## src/rtl/cpu_core.sv

```systemverilog
// Accumulator CPU core with internal program memory, carry/zero flags, conditional jumps,
// store-to-memory, load-immediate and single-step control.
module cpu_core #(
    parameter int unsigned DATA_W = 8,
    parameter int unsigned ADDR_W = 4
) (
    input  logic              clk,
    input  logic              rst,
    input  logic              run,
    input  logic              step,
    input  logic              prog_we,
    input  logic [ADDR_W-1:0] prog_addr,
    input  logic [DATA_W-1:0] prog_data,
    output logic [DATA_W-1:0] out_data,
    output logic              out_valid,
    output logic              halted,
    output logic              busy,
    output logic [ADDR_W-1:0] pc,
    output logic [DATA_W-1:0] acc,
    output logic              carry,
    output logic              zero
);

    localparam int unsigned Depth = 1 << ADDR_W;

    localparam logic [3:0] OpLda = 4'h1;
    localparam logic [3:0] OpAdd = 4'h2;
    localparam logic [3:0] OpSub = 4'h3;
    localparam logic [3:0] OpSta = 4'h4;
    localparam logic [3:0] OpLdi = 4'h5;
    localparam logic [3:0] OpJmp = 4'h6;
    localparam logic [3:0] OpJc  = 4'h7;
    localparam logic [3:0] OpJz  = 4'h8;
    localparam logic [3:0] OpOut = 4'he;
    localparam logic [3:0] OpHlt = 4'hf;

    typedef enum logic [2:0] {
        StIdle, StF0, StF1, StE0, StE1, StE2, StHalted
    } state_e;

    state_e            state_q;
    logic [DATA_W-1:0] mem [Depth];
    logic [ADDR_W-1:0] pc_q, mar_q;
    logic [DATA_W-1:0] ir_q, a_q, b_q, out_q;
    logic              out_valid_q, carry_q, zero_q;

    logic [3:0]        opcode;
    logic [ADDR_W-1:0] operand;
    logic [DATA_W-1:0] imm, mem_rd, alu_b;
    logic [DATA_W:0]   sum;
    logic              is_sub;

    assign opcode  = ir_q[DATA_W-1 -: 4];
    assign operand = ir_q[ADDR_W-1:0];
    assign imm     = {4'b0000, ir_q[DATA_W-5:0]};
    assign mem_rd  = mem[mar_q];

    // SUB is A + ~B + 1, so carry-out doubles as "no borrow".
    assign is_sub = (opcode == OpSub);
    assign alu_b  = is_sub ? ~b_q : b_q;
    assign sum    = {1'b0, a_q} + {1'b0, alu_b} + {{DATA_W{1'b0}}, is_sub};

    logic              mem_we;
    logic [ADDR_W-1:0] mem_waddr;
    logic [DATA_W-1:0] mem_wdata;

    // STA owns the write port during E1; program load only outside execution, so no overlap.
    always_comb begin
        mem_we    = 1'b0;
        mem_waddr = prog_addr;
        mem_wdata = prog_data;
        if (state_q == StE1 && opcode == OpSta) begin
            mem_we    = rst;
            mem_waddr = mar_q;
            mem_wdata = a_q;
        end else if (prog_we && (state_q == StIdle || state_q == StHalted)) begin
            mem_we = rst;
        end
    end

    always_ff @(posedge clk) begin
        if (mem_we) begin
            mem[mem_waddr] <= mem_wdata;
        end
    end

    always_ff @(posedge clk or negedge rst) begin
        if (!rst) begin
            state_q     <= StIdle;
            pc_q        <= '0;
            mar_q       <= '0;
            ir_q        <= '0;
            a_q         <= '0;
            b_q         <= '0;
            out_q       <= '0;
            out_valid_q <= 1'b0;
            carry_q     <= 1'b0;
            zero_q      <= 1'b0;
        end else begin
            out_valid_q <= 1'b0;
            case (state_q)
                StIdle: begin
                    if (run || step) begin
                        state_q <= StF0;
                    end
                end
                StF0: begin
                    mar_q   <= pc_q;
                    state_q <= StF1;
                end
                StF1: begin
                    ir_q    <= mem_rd;
                    pc_q    <= pc_q + 1'b1;
                    state_q <= StE0;
                end
                StE0: begin
                    state_q <= StE1;
                    case (opcode)
                        OpLda, OpAdd, OpSub, OpSta: mar_q <= operand;
                        OpLdi: a_q  <= imm;
                        OpJmp: pc_q <= operand;
                        OpJc:  if (carry_q) pc_q <= operand;
                        OpJz:  if (zero_q) pc_q <= operand;
                        OpOut: begin
                            out_q       <= a_q;
                            out_valid_q <= 1'b1;
                        end
                        OpHlt: state_q <= StHalted;
                        default: ;
                    endcase
                end
                StE1: begin
                    state_q <= StE2;
                    if (opcode == OpLda) begin
                        a_q <= mem_rd;
                    end else if (opcode == OpAdd || opcode == OpSub) begin
                        b_q <= mem_rd;
                    end
                end
                StE2: begin
                    if (opcode == OpAdd || opcode == OpSub) begin
                        a_q     <= sum[DATA_W-1:0];
                        carry_q <= sum[DATA_W];
                        zero_q  <= (sum[DATA_W-1:0] == '0);
                    end
                    state_q <= run ? StF0 : StIdle;
                end
                StHalted: state_q <= StHalted;
                default:  state_q <= StIdle;
            endcase
        end
    end

    assign out_data  = out_q;
    assign out_valid = out_valid_q;
    assign halted    = (state_q == StHalted);
    assign busy      = (state_q inside {StF0, StF1, StE0, StE1, StE2});
    assign pc        = pc_q;
    assign acc       = a_q;
    assign carry     = carry_q;
    assign zero      = zero_q;

endmodule

```

## config.mk

```make
export PLATFORM = asap7
export DESIGN_NAME = cpu_core
export DESIGN_NICKNAME = d
export VERILOG_FILES = /design/src/rtl/cpu_core.sv
export SDC_FILE = /design/constraint.sdc
export NUM_CORES = 1
export LEC_CHECK = 0
export BUFFER_PORTS_ARGS = -buffer_cell BUFx2_ASAP7_75t_R
export CORE_MARGIN = 1.5
export CORE_UTILIZATION = 50
export CORNER = WC
export CTS_CLUSTER_DIAMETER = 5
export DETAILED_ROUTE_END_ITERATION = 12
export GPL_ROUTABILITY_DRIVEN = 0
export PLACE_DENSITY = 0.67
export SLEW_MARGIN = 20
export SYNTH_ARGS = -nofsm -noshare
export SYNTH_HDL_FRONTEND = slang
export SYNTH_SLANG_ARGS = --single-unit
```

## constraint.sdc

```tcl
# times in ps, capacitances in fF
create_clock -name clk -period 867 [get_ports clk]
set_clock_uncertainty 15 [all_clocks]
set_input_delay 130.05 -clock clk [delete_from_list [all_inputs] [get_ports clk]]
set_output_delay 130.05 -clock clk [all_outputs]
set_load 2 [all_outputs]
```

## Word level (Yosys, flattened, before mapping)

Memory sizes are Yosys's and may differ from the RTL's.
Index checks and enable logic that the tools add are counted.

| storage, ports and cells | value |
|---|---|
| memories kept | 1 |
| memory bits (writable) | 128 |
| output and inout port bits | 25 |
| register bits | 46 |
| bits of input ports | 17 |

| cells by class | value |
|---|---|
| reduce and logical (&&, ||, !) cells | 18 |
| equality and inequality tests | 24 |
| bitwise operators | 2 |
| multiplexer cells | 23 |
| add/sub/neg operators | 3 |

Memory list:

| memory | depth | bits a word | rd ports | clocked after memory_dff | write ports | RTL line | text |
|---|---|---|---|---|---|---|---|
| mem | 16 | 8 | 1 | 0 | 1 | 42 | `logic [DATA_W-1:0] mem [Depth];` |

Operators with widths:

| kind | number |
|---|---|
| 8-bit 2-to-1 mux | 5 |
| 8-bit case mux with 3 select lines | 1 |
| 3-bit case mux with 7 select lines | 1 |
| 4-bit by 3-bit == test with 1-bit output, second input constant | 4 |
| 4-bit 2-to-1 mux | 4 |
| 4-bit case mux with 2 select lines | 2 |
| 4-bit == test, second input constant | 3 |
| 4-bit case mux with 3 select lines | 1 |
| 8-bit by 8-bit adder with 9-bit output | 1 |
| 9-bit by 1-bit adder with 9-bit output | 1 |
| 3-bit == test, second input constant | 3 |
| 4-bit by 2-bit == test with 1-bit output, second input constant | 2 |
| 8-bit logical NOT | 1 |
| 2-bit by 1-bit inequality test with 1-bit output, second input constant | 4 |
| 8-bit NOT | 1 |
| 4-bit AND reduction | 2 |
| 1-bit 2-to-1 mux | 7 |
| 3-bit by 2-bit == test with 1-bit output, second input constant | 2 |
| 3-bit inequality test, second input constant | 2 |
| 2-bit AND reduction | 3 |
| 5-bit nonzero test | 1 |
| 4-bit by 1-bit adder with 4-bit output, second input constant | 1 |
| 4-bit by 1-bit == test with 1-bit output, second input constant | 1 |
| 4-bit by 1-bit inequality test with 1-bit output, second input constant | 1 |
| 12 further kinds | 16 |

## Depth between registers and ports, before layout

Gate-level depths: netlist (run 1).

| depth | value |
|---|---|
| word-level depth | 7 |
| mapped depth | 12 |

## Worst setup path before layout (run 1)

No wires, ideal clock.

| path | value |
|---|---|
| path type | register to register |
| from | reg ir_q[5] |
| to | reg zero_q, in the netlist zero |
| data required time | 813.2 ps |
| library setup time | 38.8 ps |
| setup slack | 223.6 ps |
| clock period less this slack | 643.4 ps |
| cell stages (with the launch flop) | 11 |
| arrival | 589.6 ps |
| cell sequence | DFFASRHQNx1 -> INVx1 -> AND4x1 -> BUFx2 -> AOI21x1 -> FAx1 -> XNOR2x2 -> XNOR2x2 -> OR5x1 -> OR4x1 -> OAI22x1 |

| between the ends | value |
|---|---|
| longest elaborated chain between the ends | 5 |
| elaborated cells on any way between the ends | 8 |
| those cells by class | add/sub: 2; eq/ne: 2; mux: 1; reduce/logical: 3 |

Ends and longest elaborated chain:

| what | RTL line | text |
|---|---|---|
| start: declaration | 44 | `logic [DATA_W-1:0] ir_q, a_q, b_q, out_q;` |
| start signal: assignment | 112 | `ir_q <= mem_rd;` |
| 4-bit by 2-bit == test with 1-bit output | 59, 141 |  |
| 8-bit 2-to-1 mux | 60 | `assign alu_b = is_sub ? ~b_q : b_q;` |
| 8-bit by 8-bit adder with 9-bit output | 61 | `assign sum = {1'b0, a_q} + {1'b0, alu_b} + {{DATA_W{1'b0}}, is_sub};` |
| 9-bit by 1-bit adder with 9-bit output | 61 |  |
| 8-bit logical NOT | 144 | `zero_q <= (sum[DATA_W-1:0] == '0);` |
| end signal: assignment | 144 |  |
| end: declaration | 45 | `logic out_valid_q, carry_q, zero_q;` |

Parallel ways exist; a longest one is shown, timed or not.
A chain may end at the register's enable or synchronous reset.

## Worst setup path after layout (run 1)

| path | value |
|---|---|
| from | reg state_q[2] |
| to | mem mem[14][6] |

| between the ends | value |
|---|---|
| longest elaborated chain between the ends | 7 |
| elaborated cells on any way between the ends | 12 |
| those cells by class | eq/ne: 2; mux: 6; reduce/logical: 4 |

Ends and longest elaborated chain:

| what | RTL line | text |
|---|---|---|
| start: declaration | 41 | `state_e state_q;` |
| start signal: assignment | 89 | `state_q <= StIdle;` |
| start signal: assignment | 104 | `state_q <= StF0;` |
| start signal: assignment | 109 | `state_q <= StF1;` |
| 3-bit == test or 3-bit logical NOT (tied branches) | 76 | `end else if (prog_we && (state_q == StIdle \|\| state_q == StHalted)) begin` |
| 1-bit logical OR | 76 |  |
| 1-bit logical AND | 76 |  |
| 1-bit 2-to-1 mux | 76 |  |
| 1-bit 2-to-1 mux | 72 | `if (state_q == StE1 && opcode == OpSta) begin` |
| 1-bit 2-to-1 mux | 82 | `if (mem_we) begin` |
| 1-bit 2-to-1 mux (not written as such) | 83 | `mem[mem_waddr] <= mem_wdata;` |
| end: declaration | 42 |  |

Parallel ways exist; a longest one is shown, timed or not.

==> impl_metrics.yaml, run 1 <==
floorplan:
  start_util_pct: 50.6
  io_pins: 42
  die_x_um: 19.7
  fp.dieH_um: 19.7
  die_area_um2: 386
  fp-row-count: 61
  coreArea_um2: 274
power:
  p_per_area_nw_per_um2: 6240
  power_leakage_nw: 1610
  peakVddDrop_v: 0.00309
clock_network:
  cts_buffer_depth: 2
  numCtsBuffers: 17
  htreeDepth: 4
  cts.clk_slew.worst_paths_ps: 28
  clkSinkCount: 174
  cts_root_buf: "BUFx4"
  hold_buffers: 0
  insertion_delay_ps: 131
  tritoncts: "built"
  cts_setup_buffers: 0
  cts_resized: 0
critical_path:
  slowest_stage: "DFFASRHQNx1"
  setup.worst_path.class: "reg -> reg"
  slowest_delay_ps: 134
  cp.required_ps: 964
  start_kind: "flip-flop"
  critPathTopFamily: "simple AND/OR/NAND/NOR gates"
  cp_max_fo: 36
  crit_arrival_ps: 855
  crit_chain: "INVx2, AND3x1, NAND2x1, BUFx2, AND3x1, AO21x2, NAND2x1, AOI21x1"
  cp_num_buf_inv: 2
  r2r_slack_ps: 109
  end_kind: "flip-flop"
global_routing:
  grt_pass1_vias: 8530
  grt_pass1_wl_mm: 4.59
  grt_usage_pct: 9.30
  grt_max_degree: 96
  overflow: 0
route:
  initialDrtViolationCount: 285
  vias_per_cell: 7.79
  wl_m3_mm: 1.47
  vias: 9660
  drc: 0
  wirelength_mm: 2.95
  wire_per_inst_um: 2.38
  top_layer_used: "M5"
  wl_m2_mm: 1.19
  wl_m4_um: 246
  final_antenna_net_count: 0
  dr.pass1.iters: 4
final_layout:
  diodes: 0
  finalNetCount: 1123
  n_fill_cell: 1463
  final_cells: 1240
  drive_gt1_share_pct: 24.1
  syn2layout_area_growth_pct: 7.50
placed_design:
  dp_cells: 1206
  dp_hpwl_mm: 1.98
  dp_slack_ps: 136
  io_buffer_count: 41
timing:
  worst_slew_pin_slew_ps: 246
  min_period_ps: 758
  setup_violations: 0
  fin_crit_sh_pct: 87.4
  rsz0062_at_grt: "false"
  timing.final.ws_setup_ps: 109
  setup_tns_ps: 0
  timing.hold.ws_ps: 3.39
  timing_max_transition_violations_final: 0
  relSlewSlack_pct: 23.2
  max_freq_mhz: 1320
  finalHoldViolCount: 0
logic_synthesis:
  ys_ff_latch: 174
  synth_async_sr_flop_share_pct: 26.4
  synth_top_area_cell: "DFFHQNx1"
  syn-instance-count: 1069
  avgSynthCellArea_um2: 0.130
  synth_cell_types: 40
  synth_area_leaders: "DFFHQNx1 27%, DFFASRHQNx1 13%, AOI21x1 12%, AND3x1 9.6%, NAND2x1 7.3%"
  ys_seq_area_share_pct: 39.5
  yosysMostFrequentCell: "AND3x1"
  synth_ff_type: "DFFHQNx1"
  synth.top_cell.area_share_pct: 26.9
  syn_area_um2: 139
  ys_top_cells_by_count: "152 x AND3x1, 140 x AOI21x1, 128 x DFFHQNx1, 116 x NAND2x1, 90 x INVx1"
  synth_warnings: 1
run_status:
  outcome: "completed"
job:
  maxCapViolCount: 0
worst_hold_path:
  min_path_type: "in -> async"
## worst paths after layout
kind / from / end / cells past startpoint
worst min register to register: mem[14][3] / mem[14][3] / 1
worst max register to register: state_q[2] / mem[14][6] / 8
max in group asynchronous: rst / out_data[4] / 2
worst max-delay path: state_q[2] / mem[14][6] / 8
min in group clk: run / state_q[0] / 2
worst min-delay path: rst / state_q[0] / 1
## worst register-to-register path, stage by stage, from the launching register on
cell and delay (ps):
DFFASRHQNx1 134, INVx2 50, AND3x1 111, NAND2x1 52, BUFx2 78, AND3x1 45, AO21x2 99, NAND2x1 127
AOI21x1 32
## kinds of logic (layout without fill, tap and decap cells)
logic type | Yosys count | after routing | synth area share [%]
simple gates | 345 | 345 | 22.0
compound gates | 340 | 340 | 27.5
buf+inv | 181 | 185 | 7.69
flops | 174 | 174 | 39.5
xor+xnor | 26 | 26 | 3.04
fa+ha+maj | 2 | 2 | 0.242
other cells | 1 | 46 | 0.0315
## power by group
part / switching (mW) / leakage [nW] / internal, mW
Sequential: 0.0684 / 536 / 0.300
Combinational: 0.198 / 974 / 0.208
Clock: 0.0801 / 96.9 / 0.0737
## flip-flops by register name, indices dropped and copies added, names as in the netlist, 3 cells and up
name / cells
pc: 4
mem: 128
acc: 8
mar_q: 4
ir_q: 8
out_data: 8
b_q: 8
state_q: 3
## per-stage QoR
stage	area [µm²]	power (mW)	utilization (%)
2_1_floorplan	141	0.719	-
3_5_place_dp	142	0.777	51.9
6_report	149	0.930	54.4
4_1_cts	148	0.926	54.2
3_3_place_gp	142	0.775	51.9
5_1_grt	149	0.964	54.4
## final cells by class
cell class / instances / area [µm²] / share of cell area [%]
Clock buffer: 18 / 3.44 / 2.31
Sequential cell: 174 / 54.8 / 36.7
Tap cell: 122 / 3.56 / 2.39
Timing Repair Buffer: 60 / 5.13 / 3.44
Multi-Input combinational cell: 713 / 73.2 / 49.1
Inverter: 93 / 4.13 / 2.77
Tie cell: 46 / 2.01 / 1.35
Clock inverter: 14 / 2.80 / 1.88
## layout by cell type, fill, tap and decap left out, types with 3 or more instances in the layout
master,count
OA21x2,59
OR3x1,23
INVx2,3
TIEHIx1,46
DFFASRHQNx1,46
DFFHQNx1,128
BUFx2,53
XNOR2x1,3
AO22x1,5
AND4x1,3
AO221x1,4
OR2x2,10
NAND2x1,116
OA211x2,55
BUFx10,16
AND2x2,18
OAI22x1,3
CKINVDCx5p33,4
AOI21x1,140
INVx1,90
XOR2x2,4
XNOR2x2,19
NOR2x1,13
AND3x1,152
OAI21x1,14
INVx6,5
AO21x1,47
AO222x2,3
AND5x1,4
OR4x1,3
## metal layers
| layer | global-route usage (%) | up-vias |
|---|---|---|
| M5 | 1.98 | 0 |
| M2 | 22.7 | 5456 |
| M4 | 1.60 | 52 |
| M7 | 0 | - |
| M6 | 0 | 0 |
| M1 | - | 3695 |
| M3 | 18.8 | 457 |
(Power assumes the default switching activity.)
==> run 2: changes to the inputs <==
--- a/config.mk
+++ b/config.mk
@@ -6,13 +6,16 @@
 export NUM_CORES = 1
 export LEC_CHECK = 0
 export BUFFER_PORTS_ARGS = -buffer_cell BUFx2_ASAP7_75t_R
+export CELL_PAD_IN_SITES_DETAIL_PLACEMENT = 2
+export CELL_PAD_IN_SITES_GLOBAL_PLACEMENT = 2
 export CORE_MARGIN = 1.5
-export CORE_UTILIZATION = 50
+export CORE_UTILIZATION = 42
 export CORNER = WC
+export CTS_BUF_LIST = BUFx4_ASAP7_75t_R BUFx8_ASAP7_75t_R BUFx16f_ASAP7_75t_R
 export CTS_CLUSTER_DIAMETER = 5
 export DETAILED_ROUTE_END_ITERATION = 12
 export GPL_ROUTABILITY_DRIVEN = 0
-export PLACE_DENSITY = 0.67
+export PLACE_DENSITY = 0.8
 export SLEW_MARGIN = 20
 export SYNTH_ARGS = -nofsm -noshare
 export SYNTH_HDL_FRONTEND = slang
==> run 2 against run 1 <==
Effect of this change:
- clock power grew 34%
- setup slack got worse by 11 ps
- first-iteration DRC count down 34%
- total power grew 6.2%
- global-route usage about the same
- non-clock buffer count is 7 higher
==> impl_metrics.yaml, run 2 (synthesis results as in run 1) <==
route:
  drc: 0
  wirelength_mm: 3.45
  top_layer_used: "M5"
  final_antenna_net_count: 0
  vias_per_cell: 7.84
  wl_m4_um: 173
  wl_m3_mm: 1.77
  wire_per_inst_um: 2.75
  vias: 9859
  initialDrtViolationCount: 189
  wl_m2_mm: 1.43
  dr.pass1.iters: 3
critical_path:
  cp.required_ps: 981
  end_kind: "flip-flop"
  start_kind: "flip-flop"
  setup.worst_path.class: "reg -> reg"
  crit_chain: "INVx2, AND3x1, NAND2x1, BUFx2, AND3x1, OR2x2, NAND2x1, AOI21x1"
  cp_max_fo: 36
  slowest_delay_ps: 130
  slowest_stage: "DFFASRHQNx1"
  crit_arrival_ps: 883
floorplan:
  coreArea_um2: 323
  die_x_um: 21.2
  start_util_pct: 42.9
  fp.dieH_um: 21.2
  die_area_um2: 448
  io_pins: 42
  fp-row-count: 66
global_routing:
  grt_pass1_wl_mm: 5.29
  grt_max_degree: 56
  overflow: 0
  grt_pass1_vias: 9246
  grt_usage_pct: 9.26
placed_design:
  io_buffer_count: 41
  dp_hpwl_mm: 2.37
  dp_cells: 1218
  place_area_um2: 142
clock_network:
  cts.clk_slew.worst_paths_ps: 25
  cts_buffer_depth: 2
  insertion_delay_ps: 167
  numCtsBuffers: 17
  tritoncts: "built"
  htreeDepth: 4
  cts_resized: 0
  clkSinkCount: 174
  cts_root_buf: "BUFx4"
  cts_setup_buffers: 0
final_layout:
  final_core_util_pct: 46.6
  layout_common_cells: "152 x AND3x1, 140 x AOI21x1, 128 x DFFHQNx1, 116 x NAND2x1, 90 x INVx1"
  final_common_cell: "AND3x1"
  final_cells: 1257
  design_area_um2: 151
  multi_input_area_um2: 73.2
  n_fill_cell: 2067
  finalNetCount: 1130
  ff_latch_area_um2: 54.8
  diodes: 0
  max_flop_register: "mem"
  drive_gt1_share_pct: 24.5
  syn2layout_area_growth_pct: 8.55
  largest_register_ffs: 128
timing:
  setup_tns_ps: 0
  worst_slew_pin_slew_ps: 243
  rsz0062_at_grt: "false"
  timing.hold.ws_ps: 22.8
  fin_crit_sh_pct: 88.7
  max_freq_mhz: 1300
  min_period_ps: 769
  setup_violations: 0
  timing_max_transition_violations_final: 0
  finalHoldViolCount: 0
  relSlewSlack_pct: 24.2
power:
  power_leakage_nw: 1650
  pwr-share-seq_pct: 37.7
  combPwrFrac_pct: 41.5
  p_int_mw: 0.626
  switchingPower_mw: 0.361
  p_per_area_nw_per_um2: 6570
  p_clk_share_pct: 20.8
  peakVddDrop_v: 0.00206
  sw_frac_of_total_pct: 36.5
job:
  maxCapViolCount: 0
run_status:
  outcome: "completed"
worst_hold_path:
  min_path_type: "in -> async"
## run 2: final cells by class
type	instances	share of cell area, %
Multi-Input combinational cell	713	48.6
Sequential cell	174	36.4
Clock buffer	18	3.69
Timing Repair Buffer	67	3.48
Inverter	93	2.74
Tap cell	132	2.56
Tie cell	46	1.34
Clock inverter	14	1.16
## run 2: routing by layer
| layer | global-route usage, % | vias to the layer above |
|---|---|---|
| M7 | 0 | - |
| M6 | 0 | 0 |
| M5 | 2.05 | 0 |
| M4 | 1.92 | 63 |
| M3 | 19.4 | 329 |
| M2 | 21.5 | 5759 |
| M1 | - | 3708 |
## run 2: final timing paths
path / start / to / slack (ps) / cells after the start
hold reg to reg: mem[14][3] / mem[14][3] / 61 / 1
max in group asynchronous: rst / out_data[4] / 611 / 4
setup / recovery: state_q[2] / mem[6][2] / 98 / 8
min in group clk: run / state_q[0] / 31 / 3
hold / removal: rst / pc[0] / 23 / 3
setup reg to reg: state_q[2] / mem[6][2] / 98 / 8
## run 2: power by group through the flow
stage               Sequential [mW]  Combinational [mW]  Clock, mW
finish                        0.372               0.410      0.206
global route                  0.378               0.431      0.214
CTS                           0.373               0.410      0.208
detailed placement            0.379               0.408          0
global placement              0.377               0.403          0
floorplan                     0.355               0.364          0
## run 2: critical path, delay by kind of cell, from the launching register on
kind            cells  cell delay (ps)
simple gates        5              411
flops               1              130
compound gates      1               32
buf+inv             2              140
## run 2: metrics by stage
stage                     setup WS (ps)  power, mW
after detailed placement            113      0.786
after global placement              131      0.781
after CTS                           102      0.990
after floorplan                     224      0.719
after global routing               58.6       1.02
final                              97.6      0.988
## run 2: repair_timing
item                                   4_1_cts  5_1_grt
hold buffers                                 2        1
setup endpoints to repair                    0        0
endpoints found under the hold margin       21        4
==> run 3: changes to the inputs <==
==> constraint.sdc (replaced) <==
# times in ps, capacitances in fF
create_clock -name clk -period 867 [get_ports clk]
set_clock_uncertainty 15 [all_clocks]
set_input_delay 43.35 -clock clk [delete_from_list [all_inputs] [get_ports clk]]
set_output_delay 43.35 -clock clk [all_outputs]
set_load 2 [all_outputs]
==> run 3 against run 2 <==
Effect of this change:
- critical path depth unchanged
- critical path type unchanged
- clock power about the same
- largest power group unchanged
- sequential power about the same
- clock-buffer cell count unchanged
==> impl_metrics.yaml, run 3 (synthesis results as in run 1) <==
route:
  wl_m4_um: 166
  dr.pass1.iters: 3
  wirelength_mm: 3.48
  wl_m3_mm: 1.79
  final_antenna_net_count: 0
  drc: 0
  initialDrtViolationCount: 190
  top_layer_used: "M5"
  wire_per_inst_um: 2.75
  vias: 9844
  wl_m2_mm: 1.45
  vias_per_cell: 7.79
floorplan:
  die_area_um2: 448
  fp.dieH_um: 21.2
  fp-row-count: 66
  start_util_pct: 42.9
  die_x_um: 21.2
  io_pins: 42
  coreArea_um2: 323
worst_hold_path:
  hold_start: "prog_data[2]"
  whs_endpoint: "mem[8][2]"
  min_path_type: "in -> reg"
  holdPathStages: 5
timing:
  max_freq_mhz: 1290
  setup_tns_ps: 0
  rsz0062_at_grt: "false"
  finalHoldViolCount: 0
  fin_crit_sh_pct: 89.2
  min_period_ps: 773
  worst_slew_pin_slew_ps: 239
  setup_violations: 0
  relSlewSlack_pct: 25.3
  timing_max_transition_violations_final: 0
global_routing:
  grt_pass1_vias: 9302
  grt_max_degree: 56
  grt_pass1_wl_mm: 5.32
  overflow: 0
  grt_usage_pct: 9.33
clock_network:
  cts_setup_buffers: 0
  hold_buffers: 10
  cts_resized: 0
  insertion_delay_ps: 167
  cts_buffer_depth: 2
  cts.clk_slew.worst_paths_ps: 25
  clkSinkCount: 174
  numCtsBuffers: 17
  cts_root_buf: "BUFx4"
  htreeDepth: 4
  tritoncts: "built"
final_layout:
  drive_gt1_share_pct: 25.0
  n_fill_cell: 2071
  diodes: 0
  largest_register_ffs: 128
  max_flop_register: "mem"
  layout_common_cells: "152 x AND3x1, 140 x AOI21x1, 128 x DFFHQNx1, 116 x NAND2x1, 90 x INVx1"
  finalNetCount: 1137
  final_common_cell: "AND3x1"
  final_cells: 1264
  syn2layout_area_growth_pct: 8.92
critical_path:
  reg2regPathDepth: 8
  end_kind: "flip-flop"
  r2r_slack_ps: 94
  critPathTopFamily: "simple AND/OR/NAND/NOR gates"
  r2r-start: "state_q[2]"
  cp_num_buf_inv: 2
  r2r-end: "mem[6][2]"
  slowest_stage: "DFFASRHQNx1"
  crit_arrival_ps: 887
  cp_max_fo: 36
  cp.required_ps: 981
  slowest_delay_ps: 133
  crit_chain: "INVx2, AND3x1, NAND2x1, BUFx2, AND3x1, OR2x2, NAND2x1, AOI21x1"
  start_kind: "flip-flop"
  setup.worst_path.class: "reg -> reg"
placed_design:
  dp_hpwl_mm: 2.37
  dp_cells: 1218
  io_buffer_count: 41
job:
  maxCapViolCount: 0
power:
  p_per_area_nw_per_um2: 6560
  power_leakage_nw: 1660
  peakVddDrop_v: 0.00206
run_status:
  outcome: "completed"
## run 3: stage by stage
stage | cell area [µm²] | power, mW | utilization (%) | hold WS [ps] | setup slack (ps)
floorplan | 141 | 0.719 | - | 0.102 | 224
global placement | 142 | 0.781 | 44.1 | 60.7 | 131
detailed placement | 142 | 0.786 | 44.1 | 61.8 | 113
CTS | 150 | 0.992 | 46.5 | 1.76 | 102
global route | 151 | 1.03 | 46.7 | 1.61 | 54.5
finish | 151 | 0.991 | 46.7 | 3.43 | 93.7
## run 3: power breakdown
part	internal, mW	total (mW)	leakage [nW]	switching, mW
registers	0.301	0.372	536	0.0714
clock network	0.120	0.206	144	0.0862
logic	0.207	0.412	976	0.204
## run 3: worst register-to-register path, delay by kind of cell, from the launching register on
kind                   cells  stage delay (ps)
buffers and inverters      2              142
AO/OA/AOI/OAI              1               33
flip-flops                 1              133
AND/OR/NAND/NOR            5              419
## run 3: worst max path at each step
stage	end	from	slack, ps	depth (start not counted)
6_report	mem[6][2]	state_q[2]	94	8
5_1_grt	mem[7][1]	state_q[2]	54	8
4_1_cts	mem[6][2]	state_q[2]	102	8
3_5_place_dp	mem[6][2]	state_q[2]	113	8
3_3_place_gp	mem[5][2]	state_q[2]	131	8
2_1_floorplan	zero	ir_q[5]	224	10
## run 3: cell type report
class                           instances  area [µm²]  share of cell area (%)
Multi-Input combinational cell        713        73.2                    48.5
Sequential cell                       174        54.8                    36.3
Timing Repair Buffer                   74        5.74                    3.80
Clock buffer                           18        5.55                    3.68
Inverter                               93        4.13                    2.73
Tap cell                              132        3.85                    2.55
Tie cell                               46        2.01                    1.33
Clock inverter                         14        1.75                    1.16
## run 3: per-layer routing
metal  up-vias  GRT usage, %
M1        3722             -
M2        5731          21.6
M4          63          1.90
M7           -             0
M5           0          2.05
M3         328          19.6
M6           0             0
